File: src/rtl/jesd_pkg.sv
// jesd_pkg
// Shared definitions for the 8b/10b lane TX path:
//   K28_5_RDN / K28_5_RDP : the two running-disparity forms of K28.5
//   state_t               : comma-insert FSM states (IDLE, CGS, RELEASE)
//   comma_pair()          : 20-bit comma pair (two symbols) for a given
//                           starting running disparity, symbol [9:0] first
package jesd_pkg;

    localparam logic [9:0] K28_5_RDN = 10'b0011111010;
    localparam logic [9:0] K28_5_RDP = 10'b1100000101;

    typedef enum logic [1:0] {
        IDLE    = 2'd0,
        CGS     = 2'd1,
        RELEASE = 2'd2
    } state_t;

    // The first symbol must match the current disparity; the second one
    // uses the flipped disparity, so a pair leaves disparity unchanged.
    function automatic logic [19:0] comma_pair(input logic rd);
        logic [19:0] pair;
        if (rd) begin
            pair = {K28_5_RDN, K28_5_RDP};
        end else begin
            pair = {K28_5_RDP, K28_5_RDN};
        end
        return pair;
    endfunction

endpackage

File: src/rtl/comma_insert.sv
// comma_insert
// Sits between the 8b/10b encoder and the serializer on a 20-bit lane.
// While REQ is high it replaces lane data with K28.5 comma pairs of the
// correct disparity and stalls the encoder (READY=0). After at least MIN_K
// comma cycles and once REQ drops, it returns to data aligned to an
// F_CYC-cycle frame and pulses DONE.
//
// Parameters: MIN_K (min comma cycles per session), F_CYC (frame length).
// Ports:
//   CLK, RST         lane clock, synchronous active-high reset
//   REQ              level sync request
//   DI/DVI/RD        encoded symbol pair, valid, encoder disparity
//   READY            DI accepted when DVI & READY (combinational)
//   DO/DVO/K/DONE    registered lane output, valid, comma flag, done pulse
//   CGS_CNT          completed-session count (only with COMMA_INSERT_STAT_EN)
// Build option: define COMMA_INSERT_STAT_EN to add CGS_CNT.
module comma_insert
    import jesd_pkg::*;
#(
    parameter int MIN_K = 16,
    parameter int F_CYC = 4
) (
    input  logic        CLK,
    input  logic        RST,
    input  logic        REQ,
    input  logic [19:0] DI,
    input  logic        DVI,
    input  logic        RD,
    output logic        READY,
    output logic [19:0] DO,
    output logic        DVO,
    output logic        K,
    output logic        DONE
`ifdef COMMA_INSERT_STAT_EN
    ,
    output logic [15:0] CGS_CNT
`endif
);

    localparam int KW = $clog2(MIN_K + 1);
    localparam int FW = (F_CYC > 1) ? $clog2(F_CYC) : 1;
    localparam logic [KW-1:0] KMAX  = KW'(MIN_K);
    localparam logic [FW-1:0] FLAST = FW'(F_CYC - 1);

    state_t          r_state;
    state_t          w_state_next;
    logic [KW-1:0]   r_kcnt;
    logic [KW-1:0]   w_kcnt_next;
    logic [KW-1:0]   w_kcnt_inc;
    logic [FW-1:0]   r_frame;
    logic [19:0]     r_do;
    logic [19:0]     w_do_next;
    logic            r_dvo;
    logic            w_dvo_next;
    logic            r_k;
    logic            w_k_next;
    logic            r_done_pend;
    logic            w_done_pend_next;
    logic            r_done;
    logic [19:0]     w_pair;
    logic            w_kcnt_ok;

    assign w_pair     = comma_pair(RD);
    assign w_kcnt_inc = (r_kcnt == KMAX) ? r_kcnt : r_kcnt + 1'b1;
    // Counts this edge's pair as well, so the check is kcnt+1 >= MIN_K.
    assign w_kcnt_ok  = (int'(r_kcnt) + 1) >= MIN_K;

    assign READY = (r_state == IDLE) && !REQ;
    assign DO    = r_do;
    assign DVO   = r_dvo;
    assign K     = r_k;
    assign DONE  = r_done;

    always_comb begin
        w_state_next     = r_state;
        w_kcnt_next      = r_kcnt;
        w_do_next        = DI;
        w_dvo_next       = DVI;
        w_k_next         = 1'b0;
        w_done_pend_next = 1'b0;
        case (r_state)
            IDLE: begin
                if (REQ) begin
                    w_do_next    = w_pair;
                    w_dvo_next   = 1'b1;
                    w_k_next     = 1'b1;
                    w_kcnt_next  = KW'(1);
                    w_state_next = CGS;
                end
            end
            CGS: begin
                w_do_next   = w_pair;
                w_dvo_next  = 1'b1;
                w_k_next    = 1'b1;
                w_kcnt_next = w_kcnt_inc;
                if (!REQ && w_kcnt_ok) begin
                    w_state_next = RELEASE;
                end
            end
            RELEASE: begin
                w_do_next   = w_pair;
                w_dvo_next  = 1'b1;
                w_k_next    = 1'b1;
                w_kcnt_next = w_kcnt_inc;
                if (REQ) begin
                    w_state_next = CGS;
                end else if (r_frame == FLAST) begin
                    // Final pair goes out now; DONE lands with the first
                    // IDLE output cycle, one edge later.
                    w_state_next     = IDLE;
                    w_done_pend_next = 1'b1;
                end
            end
            default: begin
                w_state_next = IDLE;
            end
        endcase
    end

    always_ff @(posedge CLK) begin
        if (RST) begin
            r_state     <= IDLE;
            r_kcnt      <= '0;
            r_frame     <= '0;
            r_do        <= '0;
            r_dvo       <= 1'b0;
            r_k         <= 1'b0;
            r_done_pend <= 1'b0;
            r_done      <= 1'b0;
        end else begin
            r_state     <= w_state_next;
            r_kcnt      <= w_kcnt_next;
            r_frame     <= (r_frame == FLAST) ? '0 : r_frame + 1'b1;
            r_do        <= w_do_next;
            r_dvo       <= w_dvo_next;
            r_k         <= w_k_next;
            r_done_pend <= w_done_pend_next;
            r_done      <= r_done_pend;
        end
    end

`ifdef COMMA_INSERT_STAT_EN
    logic [15:0] r_cgs_cnt;

    // Increments on the same edge that raises DONE.
    always_ff @(posedge CLK) begin
        if (RST) begin
            r_cgs_cnt <= '0;
        end else if (r_done_pend && (r_cgs_cnt != 16'hFFFF)) begin
            r_cgs_cnt <= r_cgs_cnt + 16'd1;
        end
    end

    assign CGS_CNT = r_cgs_cnt;
`endif

endmodule

File: config.mk
export PLATFORM = asap7
export DESIGN_NAME = comma_insert
export DESIGN_NICKNAME = d
export VERILOG_FILES = /design/src/rtl/jesd_pkg.sv /design/src/rtl/comma_insert.sv
export SDC_FILE = /design/constraint.sdc
export NUM_CORES = 1
export LEC_CHECK = 0
export ABC_CLOCK_PERIOD_IN_PS = 242
export BUFFER_PORTS_ARGS = -buffer_cell BUFx2_ASAP7_75t_R
export CAP_MARGIN = 20
export CORE_ASPECT_RATIO = 1.25
export CORE_UTILIZATION = 50
export CORNER = TC
export DETAILED_ROUTE_END_ITERATION = 8
export PLACE_DENSITY = 0.8
export SLEW_MARGIN = 20
export SYNTH_ARGS = -nofsm -noshare
export SYNTH_HDL_FRONTEND = slang
export SYNTH_SLANG_ARGS = --single-unit
export TNS_END_PERCENT = 1
File: constraint.sdc
# times in ps, capacitances in fF
create_clock -name CLK -period 242 [get_ports CLK]
set_input_delay 48.4 -clock CLK [delete_from_list [all_inputs] [get_ports CLK]]
set_output_delay 48.4 -clock CLK [all_outputs]
set_load 1 [all_outputs]
# --- Yosys cells after proc, flatten, opt, wreduce, memory -nomap -nowiden ---
# Cells that the tools add are included.
classes:
  addsub: 3
  n_lt_le_gt_ge: 1
  eq_ne: 8
  mux: 16
  bitwise: 1
  reduce_logical: 10
op_table:
  columns: ["op", "count"]
  rows:
  - ["$mux 20", 2]
  - ["$pmux 20 s2", 1]
  - ["$mux 5", 2]
  - ["$pmux 5 s2", 1]
  - ["$mux 2", 4]
  - ["$add 5x1->6 const B", 1]
  - ["$ge 6x5->1 const B", 1]
  - ["$ne 2x2->1 const B", 3]
  - ["$pmux 2 s3", 1]
  - ["$reduce_and 3->1", 2]
  - ["$add 5x1->5 const B", 1]
  - ["$eq 5x5->1 const B", 1]
  - ["$eq 2x2->1 const B", 2]
  - ["$pmux 1 s2", 2]
  - ["$reduce_or 2->1", 2]
  - ["$mux 1", 3]
  - ["$ne 3x3->1 const B", 1]
  - ["$reduce_or 3->1", 1]
  - ["$add 2x1->2 const B", 1]
  - ["$eq 2x1->1 const B", 1]
  - ["$logic_and 1x1->1", 2]
  - ["$logic_not 2->1", 1]
  - ["$reduce_bool 2->1", 1]
  - ["$logic_not 1->1", 1]
  - ["$not 1->1", 1]
totals:
  regBits: 33
  output_inout_bits: 24

# --- Longest topological paths before layout ---
# Gate-level depths: netlist of run 1.
depth:
  ltp_word: 5
  ltp_mapped: 6
  depth_no_buf: 4

# --- Worst setup path after synthesis of run 1 ---
# Ideal clock, no wire load.
synth_path:
  path_type: "register -> register"
  from: "register r_state[1]"
  to: "register r_do[12] (netlist: DO[12])"
  setup_ps: 19.2
  arrival_time_ps: 203.9
  path_slack_ps: 18.9
  stages_incl_launch_ff: 6
  n_path_buf: 2
  synth_period_minus_slack_ps: 223.1
  path_cell_list: "DFFHQNx1 -> NAND2x1 -> OA21x2 -> BUFx6f -> BUFx2 -> OA21x2"
synth_between:
  elab_chain_cells: 3
  elab_cells_between_ends: 5
  classes_between: "eq/ne (2); mux (1); reduce/logical (2)"
synth_rtl:
  columns: ["element", "line_no", "rtl"]
  rows:
  - ["from (decl)", "comma_insert.sv:45", "state_t r_state;"]
  - ["from (signal assigned)", "comma_insert.sv:131", "r_state <= w_state_next;"]
  - ["$eq 2x2->1 or $eq 2x1->1 (tied branches)", "comma_insert.sv:81", "case (r_state)"]
  - ["$reduce_or 2->1 (no source line)", null, null]
  - ["$pmux 20 s2 *", "comma_insert.sv:81", null]
  - ["to (signal assigned)", "comma_insert.sv:134", "r_do <= w_do_next;"]
  - ["to (decl)", "comma_insert.sv:51", "logic [19:0] r_do;"]
# Every way passes the cells marked *; elsewhere a longest branch is shown, timed or not.
# A chain may end at the register's enable or synchronous reset.

# --- Worst setup path in the final report of run 1 ---
layout_path:
  from: "register r_state[0]"
  to: "output READY"
layout_between:
  elab_chain_cells: 2
layout_rtl:
  columns: ["element", "line_no", "rtl"]
  rows:
  - ["$logic_not 2->1", "comma_insert.sv:68", "assign READY = (r_state == IDLE) && !REQ;"]
  - ["$logic_and 1x1->1", "comma_insert.sv:68", null]
  - ["to (decl)", "comma_insert.sv:29", "output logic READY,"]
# Every way passes these cells.

==> flow_metrics.tcl, run 1 <==
set metrics [dict create \
    wl_m3_um 161 \
    arrival_ps 185 \
    grt_overflow 0 \
    crit_fanout 4 \
    drtAntennaViolNets 0 \
    synth_area_per_cell_sq_um 0.136 \
    slew_violations 0 \
    drt_iter0_drc 3 \
    period_needed_ps 234 \
    routed_wl_um 320 \
    design.die.area_sq_um 65.4 \
    clockBufferDepth 2 \
    grt_pass1_wl_um 535 \
    firstDrtPassIters 2 \
    cts_inserted_buffers 5 \
    syn2layout_area_growth_pct 30.4 \
    p_int_w 0.000258 \
    initial_core_util_pct 52.7 \
    worst_pin_slew_ps 67.3 \
    switching_share_pct 23.1 \
    slew_headroom_pct 79.0 \
    grt_max_degree 15 \
    rows 24 \
    gp_congestion 0.483 \
    tritoncts "built" \
    nets 215 \
    leakagePower_nw 20.3 \
    ys_top_cells_by_area "DFFHQNx1, OA21x2, INVx1" \
    regArea_sq_um 9.64 \
    tns_ps 0 \
    vias 1266 \
    clkTransAtPathRegs_ps 29 \
    drc 0 \
    finalHoldViolCount 0 \
    syn_area_sq_um 18.5 \
    crit_required_ps 194 \
    synth_top_area_share_pct 52.1 \
    yosys_register_bits 33 \
    p_sw_w 0.0000775 \
    top_layer "M5" \
    synth_warnings 1 \
    yosysTopAreaCell "DFFHQNx1" \
    multi_input_area_sq_um 6.81 \
    fillers 179 \
    port_buffers 48 \
    die_h_um 8.79 \
    insertion_delay_ps 51 \
    die_w_um 7.43 \
    drive_above_1_share_pct 52.9 \
    p_seq_share_pct 51.9 \
    crit_type "flop to output pin" \
    grt_pass1_vias 1245 \
    status "completed" \
    clockRootBuffer "BUFx2" \
    cts_max_level 2 \
    antennaDiodeCount 0 \
    endpoint_kind "output pin" \
    syn-num-nets 161 \
    fmax_mhz 4280 \
    synth_cells 136 \
    vias_per_cell 5.30 \
    ctsHoldBuffers 0 \
    setup_viol 0 \
    rsz0062_at_grt "no" \
    drv_cap 0 \
    place_area_sq_um 23.0 \
    critPathLaunchType "flop" \
    synthDistinctLibCells 20 \
    power_frac_clock_pct 33.2 \
    final_common_cell "BUFx2" \
    clkSinkCount 33 \
    skew_ps 4.68 \
    design_area_sq_um 24.1 \
    dp.final_hpwl_um 259 \
    ioPinCount 49 \
    core_sq_um 35.0 \
    final_cell_mix "BUFx2, DFFHQNx1, INVx1, OA21x2, BUFx3" \
    min_path_type "input pin to flop" \
    grtUsageTotal_pct 6.38 \
    period_share_pct 96.6 \
    peakVddDrop_v 0.00704 \
    wl_m4_um 25 \
    worst_hold_slack_ps 14.8 \
    wl_per_cell_um 1.34 \
    pwr_density_cell_nw_per_um2 14000 \
    wl_m2_um 110 \
    p_comb_share_pct 14.9 \
    yosysSeqAreaShare_pct 52.1 \
]
[flip-flops by register name, summed over array words and instances, names as in the netlist]
| signal | cells |
|---|---|
| DO | 20 |
| DONE | 1 |
| DVO | 1 |
| K | 1 |
| r_done_pend | 1 |
| r_frame | 2 |
| r_kcnt | 5 |
| r_state | 2 |
[cells by family after synthesis]
kind of cell	Yosys count	share of synthesized area [%]
AO/OA/AOI/OAI	38	22.6
flip-flops	33	52.1
XOR/XNOR	2	1.74
buffers and inverters	38	11.0
AND/OR/NAND/NOR	25	12.6
[metal layers]
| layer | track usage (%) | vias up |
|---|---|---|
| M3 | 12.9 | 81 |
| M6 | 0 | 0 |
| M5 | 3.68 | 0 |
| M4 | 2.29 | 31 |
| M2 | 12.3 | 619 |
| M1 | - | 535 |
| M7 | 0 | - |
[cell type report]
class	count	area share, %
inverters	31	5.63
flip-flops and latches	33	40.0
multi-input cells	65	28.3
clock buffers	8	3.51
repair buffers	54	16.7
well taps	48	5.81
[Yosys cell counts (all sizes together)]
master,n
OR2,3
AOI21,2
AND2,3
INV,31
XOR2,2
DFFHQN,33
BUF,7
AND4,2
OR3,3
AOI211,2
OAI21,4
AND3,5
OA211,4
OR4,1
NAND2,3
OA21,26
NOR2,5
[critical path, cell delays in order, from the launching register on]
cell,delay [ps]
DFFHQNx1,66
NAND2x1,30
NOR2x1,17
BUFx2,23
[final timing paths]
| kind | from | to | slack (ps) | cells after the start |
|---|---|---|---|---|
| worst max-delay path | r_state[0]$_SDFFE_PP0P_ | READY | 8 | 3 |
| worst min-delay path | RST | DONE$_SDFF_PP0_ | 15 | 2 |
| worst max register to register | r_state[1]$_SDFFE_PP0P_ | DO[3]$_SDFF_PP0_ | 17 | 5 |
| worst min register to register | r_done_pend$_SDFF_PP0_ | DONE$_SDFF_PP0_ | 49 | 1 |
[power by group through the flow]
stage	Sequential (W)	Clock, W	Combinational (W)
CTS	0.000175	0.000112	0.0000500
floorplan	0.000180	0	0.0000333
global placement	0.000181	0	0.0000491
detailed placement	0.000181	0	0.0000500
finish	0.000174	0.000111	0.0000501
global route	0.000175	0.000116	0.0000528
[through the flow]
stage          std cells  setup WS, ps  total power, W  utilization [%]
5_1_grt              239          1.04        0.000343             68.8
4_1_cts              238         0.150        0.000336             68.5
3_3_place_gp         229          27.5        0.000230             65.8
2_1_floorplan        136          18.9        0.000213                -
3_5_place_dp         229          21.6        0.000231             65.8
6_report             239          8.28        0.000336             68.8
[repair_timing]
action / in CTS / in global routing
setup buffers: 1 / 1
endpoints found under the hold margin: 0 / 0
resized for setup: 1 / 0
endpoints found under the setup margin: 1 / 1
Power figures use the tool's default switching activity.
==> inputs of run 2 (changes only) <==
--- a/config.mk
+++ b/config.mk
@@ -9,10 +9,9 @@
 export BUFFER_PORTS_ARGS = -buffer_cell BUFx2_ASAP7_75t_R
 export CAP_MARGIN = 20
 export CORE_ASPECT_RATIO = 1.25
-export CORE_UTILIZATION = 50
+export CORE_UTILIZATION = 25
 export CORNER = TC
 export DETAILED_ROUTE_END_ITERATION = 8
-export PLACE_DENSITY = 0.8
 export SLEW_MARGIN = 20
 export SYNTH_ARGS = -nofsm -noshare
 export SYNTH_HDL_FRONTEND = slang
==> run 2 against run 1 <==
Net effect:
- maximum frequency up 3.7%
- cell area up 1.6%
- largest cell class unchanged
- clock skew decreased by 0.37 ps
- via count shrank 5.2%
- critical endpoint unchanged
- first-iteration DRC count grew to 5.0 times the previous value
- core utilization is 35 points lower
- global-route usage is 2.7 points lower
- routed wire length down 2.2%
- flip-flop and latch count unchanged
- register-to-register slack better by 5 ps
==> flow_metrics.tcl, run 2 (same netlist as run 1, synthesis figures left out) <==
set metrics [dict create \
    slew_violations 0 \
    grt_max_degree 25 \
    clkSinkCount 33 \
    vias_per_cell 4.62 \
    die_w_um 9.69 \
    routed_wl_um 313 \
    period_needed_ps 225 \
    peakVddDrop_v 0.00272 \
    rsz0062_at_grt "no" \
    power_frac_clock_pct 28.2 \
    clkTransAtPathRegs_ps 32 \
    grtUsageTotal_pct 3.65 \
    nets 214 \
    leakagePower_nw 19.9 \
    gp_congestion 0.496 \
    dp.final_hpwl_um 257 \
    critPathLaunchType "flop" \
    switching_share_pct 25.3 \
    arrival_ps 177 \
    tritoncts "built" \
    antennaDiodeCount 0 \
    core_sq_um 72.0 \
    drc 0 \
    drive_above_1_share_pct 52.1 \
    firstDrtPassIters 2 \
    drv_cap 0 \
    insertion_delay_ps 51 \
    grt_overflow 0 \
    fmax_mhz 4430 \
    status "completed" \
    p_int_w 0.000233 \
    crit_type "flop to output pin" \
    slew_headroom_pct 77.6 \
    p_sw_w 0.0000790 \
    p_comb_share_pct 16.0 \
    ctsHoldBuffers 0 \
    pwr_density_cell_nw_per_um2 12800 \
    grt_pass1_wl_um 509 \
    setup_viol 0 \
    largest_register_ffs 20 \
    worst_pin_slew_ps 71.8 \
    crit_required_ps 194 \
    min_path_type "input pin to flop" \
    cts_inserted_buffers 5 \
    fillers 366 \
    drt_iter0_drc 15 \
    final_cell_mix "BUFx2, DFFHQNx1, INVx1, OA21x2" \
    die_h_um 11.6 \
    syn2layout_area_growth_pct 32.5 \
    wl_per_cell_um 1.20 \
    skew_ps 4.31 \
    grt_pass1_vias 1244 \
    period_share_pct 93.2 \
    slowest_stage "DFFHQNx1" \
    endpoint_kind "output pin" \
    cp_cell_sequence "NAND2x1 > NOR2x1 > BUFx2" \
    clockRootBuffer "BUFx2" \
    drtAntennaViolNets 0 \
    clockBufferDepth 2 \
    finalHoldViolCount 0 \
    vias 1200 \
    crit_fanout 4 \
    design.die.area_sq_um 112 \
    cts_max_level 2 \
    critPathMaxStageDelay_ps 60 \
    tns_ps 0 \
    port_buffers 48 \
    rows 35 \
    final_common_cell "BUFx2" \
    ioPinCount 49 \
    initial_core_util_pct 25.7 \
    worst_hold_slack_ps 14.4 \
    p_seq_share_pct 55.8 \
]
run 2: cell types whose count changed in the layout (fill, tap and decap cells not counted):
cell	previous run	this run
DFFHQNx2	1	0
INVx3	0	1
BUFx4f	0	1
BUFx6f	0	1
DFFHQNx1	32	33
BUFx10	2	0
BUFx3	6	4
run 2: final timing paths:
path	slack, ps	to	cells after the start	start
setup / recovery	17	READY	3	r_state[1]$_SDFFE_PP0P_
hold / removal	14	DONE$_SDFF_PP0_	2	RST
setup reg to reg	22	DO[3]$_SDFF_PP0_	5	r_state[1]$_SDFFE_PP0P_
hold reg to reg	49	DONE$_SDFF_PP0_	1	r_done_pend$_SDFF_PP0_
run 2: power by group through the flow:
stage           clock, W  combinational [W]  sequential, W
6_report       0.0000881          0.0000499       0.000174
5_1_grt        0.0000942          0.0000531       0.000174
4_1_cts        0.0000895          0.0000502       0.000174
3_5_place_dp           0          0.0000501       0.000181
3_3_place_gp           0          0.0000497       0.000181
2_1_floorplan          0          0.0000333       0.000180
run 2: timing repair:
action / 4_1_cts / 5_1_grt
resized for setup: 0 / 0
setup endpoints to repair: 1 / 1
endpoints found under the hold margin: 0 / 0
setup buffers: 1 / 1
run 2: final cells by class:
type	count	area (sq um)	area share [%]
flip-flops and latches	33	9.62	39.4
multi-input cells	65	6.81	27.8
repair buffers	53	3.99	16.3
well taps	70	2.04	8.35
inverters	31	1.36	5.55
clock buffers	7	0.554	2.27
clock inverters	1	0.0729	0.298
run 2: per-layer routing:
layer  track usage (%)  up-vias  wire [um]
M7                   0        -          0
M6                   0        0          0
M5                2.26        0         24
M4                2.33       25         40
M3                6.91       69        136
M2                6.55      573        110
M1                   -      533          -
run 2: metrics by stage:
| stage | total power [W] | worst slack (ps) | cell area (sq um) | utilization [%] | std cells |
|---|---|---|---|---|---|
| final | 0.000312 | 16.5 | 24.5 | 34.0 | 260 |
| after global routing | 0.000322 | 6.22 | 24.5 | 34.0 | 260 |
| after CTS | 0.000314 | 6.05 | 24.4 | 33.9 | 259 |
| after detailed placement | 0.000231 | 22.2 | 23.6 | 32.9 | 250 |
| after global placement | 0.000231 | 23.9 | 23.6 | 32.9 | 250 |
| after floorplan | 0.000213 | 18.9 | 18.5 | - | 136 |
run 2: worst max-delay path: cells and delay by family (launching register included):
family	cells	cell delay, ps
flip-flops	1	60
AND/OR/NAND/NOR	2	45
buffers and inverters	1	22
==> inputs of run 3 (changes only) <==
--- a/config.mk
+++ b/config.mk
@@ -8,10 +8,13 @@
 export ABC_CLOCK_PERIOD_IN_PS = 242
 export BUFFER_PORTS_ARGS = -buffer_cell BUFx2_ASAP7_75t_R
 export CAP_MARGIN = 20
+export CELL_PAD_IN_SITES_DETAIL_PLACEMENT = 1
+export CELL_PAD_IN_SITES_GLOBAL_PLACEMENT = 2
 export CORE_ASPECT_RATIO = 1.25
 export CORE_UTILIZATION = 25
 export CORNER = TC
 export DETAILED_ROUTE_END_ITERATION = 8
+export PLACE_DENSITY_LB_ADDON = 0.1
 export SLEW_MARGIN = 20
 export SYNTH_ARGS = -nofsm -noshare
 export SYNTH_HDL_FRONTEND = slang
==> run 3 against run 2 <==
Net effect:
- die area unchanged
- cell area up 0.18%
- critical path depth unchanged
- global-route usage up 0.76 points
- combinational power up 2%
- core utilization up 0.061 points
- cell count up 0.38%
- routed wire length up 23%
- power up 0.78%
- flip-flop and latch count unchanged
- register-to-register slack worse by 10 ps
- critical path type unchanged
==> flow_metrics.tcl, run 3 (same netlist as run 1, synthesis figures left out) <==
set metrics [dict create \
    status "completed" \
    rsz0062_at_grt "no" \
    gp_congestion 0.518 \
    initial_core_util_pct 25.7 \
    finalHoldViolCount 0 \
    period_share_pct 96.8 \
    core_sq_um 72.0 \
    hold_depth 2 \
    tritoncts "built" \
    min_path_type "input pin to flop" \
    skew_ps 5.48 \
    drtAntennaViolNets 0 \
    critPathBufInv 1 \
    endpoint_kind "output pin" \
    crit_type "flop to output pin" \
    ioPinCount 49 \
    rows 35 \
    die_w_um 9.69 \
    critPathTopFamily "flip-flops" \
    grt_pass1_wl_um 610 \
    clockRootBuffer "BUFx2" \
    final_common_cell "BUFx2" \
    vias 1267 \
    antennaDiodeCount 0 \
    wl_m2_um 143 \
    ff2ff_setup_slack_ps 12 \
    grtUsageTotal_pct 4.41 \
    clockBufferDepth 2 \
    critPathLaunchType "flop" \
    ctsHoldBuffers 0 \
    pwr_density_cell_nw_per_um2 12800 \
    power_frac_clock_pct 28.5 \
    firstDrtPassIters 2 \
    slowest_stage "DFFHQNx2" \
    r2r_end "DO[4]$_SDFF_PP0_" \
    p_sw_w 0.0000814 \
    p_comb_share_pct 16.1 \
    nets 215 \
    grt_overflow 0 \
    reg2regPathDepth 5 \
    grt_max_degree 14 \
    routed_wl_um 385 \
    final_cell_mix "BUFx2, DFFHQNx1, INVx1, OA21x2, BUFx3" \
    top_layer "M5" \
    crit_required_ps 194 \
    largest_register_ffs 20 \
    dp_cells 251 \
    clkTransAtPathRegs_ps 34 \
    cts_max_level 2 \
    crit_fanout 4 \
    drv_cap 0 \
    hold_end "DONE$_SDFF_PP0_" \
    worst_pin_slew_ps 72.0 \
    p_seq_share_pct 55.4 \
    fmax_mhz 4270 \
    period_needed_ps 234 \
    wl_m3_um 182 \
    drive_above_1_share_pct 52.9 \
    final_cells 261 \
    cts_inserted_buffers 5 \
    drc 0 \
    total_power_w 0.000314 \
    switching_share_pct 25.9 \
    utilization_pct 34.0 \
    wl_per_cell_um 1.48 \
    grt_pass1_vias 1334 \
    hold_start "RST" \
    arrival_ps 186 \
    p_int_w 0.000233 \
    insertion_delay_ps 52 \
    slew_violations 0 \
    r2r-start "r_state[1]$_SDFFE_PP0P_" \
    setup_viol 0 \
    critPathMaxStageDelay_ps 68 \
    syn2layout_area_growth_pct 32.7 \
    design.die.area_sq_um 112 \
    slew_headroom_pct 77.5 \
    drt_iter0_drc 7 \
    die_h_um 11.6 \
    worst_hold_slack_ps 13.2 \
    vias_per_cell 4.85 \
    clkSinkCount 33 \
    peakVddDrop_v 0.00204 \
    leakagePower_nw 19.9 \
    port_buffers 48 \
    tns_ps 0 \
    wl_m4_um 32 \
    cp_cell_sequence "NAND2x1 > NOR2x1 > BUFx2" \
    dp.final_hpwl_um 307 \
]
==> run 3: metrics by stage <==
step	area, sq um	setup slack, ps
6_report	24.5	7.70
5_1_grt	24.5	0.631
4_1_cts	24.5	5.77
3_5_place_dp	23.7	15.8
3_3_place_gp	23.7	21.8
2_1_floorplan	18.5	18.9
==> run 3: repair_timing <==
item / 4_1_cts / 5_1_grt
gates resized for setup: 1 / 0
setup buffers: 2 / 0
setup endpoints to repair: 1 / 0
==> run 3: area by class of cell <==
type,instances,area [sq um]
Clock buffer,7,0.554
Tap cell,70,2.04
Multi-Input combinational cell,65,6.81
Inverter,31,1.36
Timing Repair Buffer,54,4.02
Clock inverter,1,0.0729
Sequential cell,33,9.64
Fill cell,449,47.5
==> run 3: power by group through the flow <==
stage	Sequential [W]	Clock (W)	Combinational (W)
CTS	0.000174	0.0000920	0.0000517
detailed placement	0.000181	0	0.0000508
global placement	0.000181	0	0.0000502
global route	0.000175	0.0000974	0.0000540
floorplan	0.000180	0	0.0000333
finish	0.000174	0.0000895	0.0000508
==> run 3: worst max path at each step <==
stage                                  from                endpoint  cells past startpoint
floorplan           r_state[1]$_SDFFE_PP0P_       DO[12]$_SDFF_PP0_                      5
global placement    r_state[1]$_SDFFE_PP0P_  r_kcnt[0]$_SDFFE_PP0P_                      4
detailed placement  r_state[1]$_SDFFE_PP0P_  r_kcnt[0]$_SDFFE_PP0P_                      4
CTS                 r_state[1]$_SDFFE_PP0P_                   READY                      3
global route        r_state[1]$_SDFFE_PP0P_                   READY                      3
finish              r_state[1]$_SDFFE_PP0P_                   READY                      3
==> run 3: routing by layer <==
| layer | GRT usage, % | vias to the layer above |
|---|---|---|
| M1 | - | 535 |
| M2 | 8.07 | 639 |
| M3 | 9.02 | 66 |
| M4 | 1.96 | 27 |
| M5 | 2.52 | 0 |
| M6 | 0 | 0 |
| M7 | 0 | - |
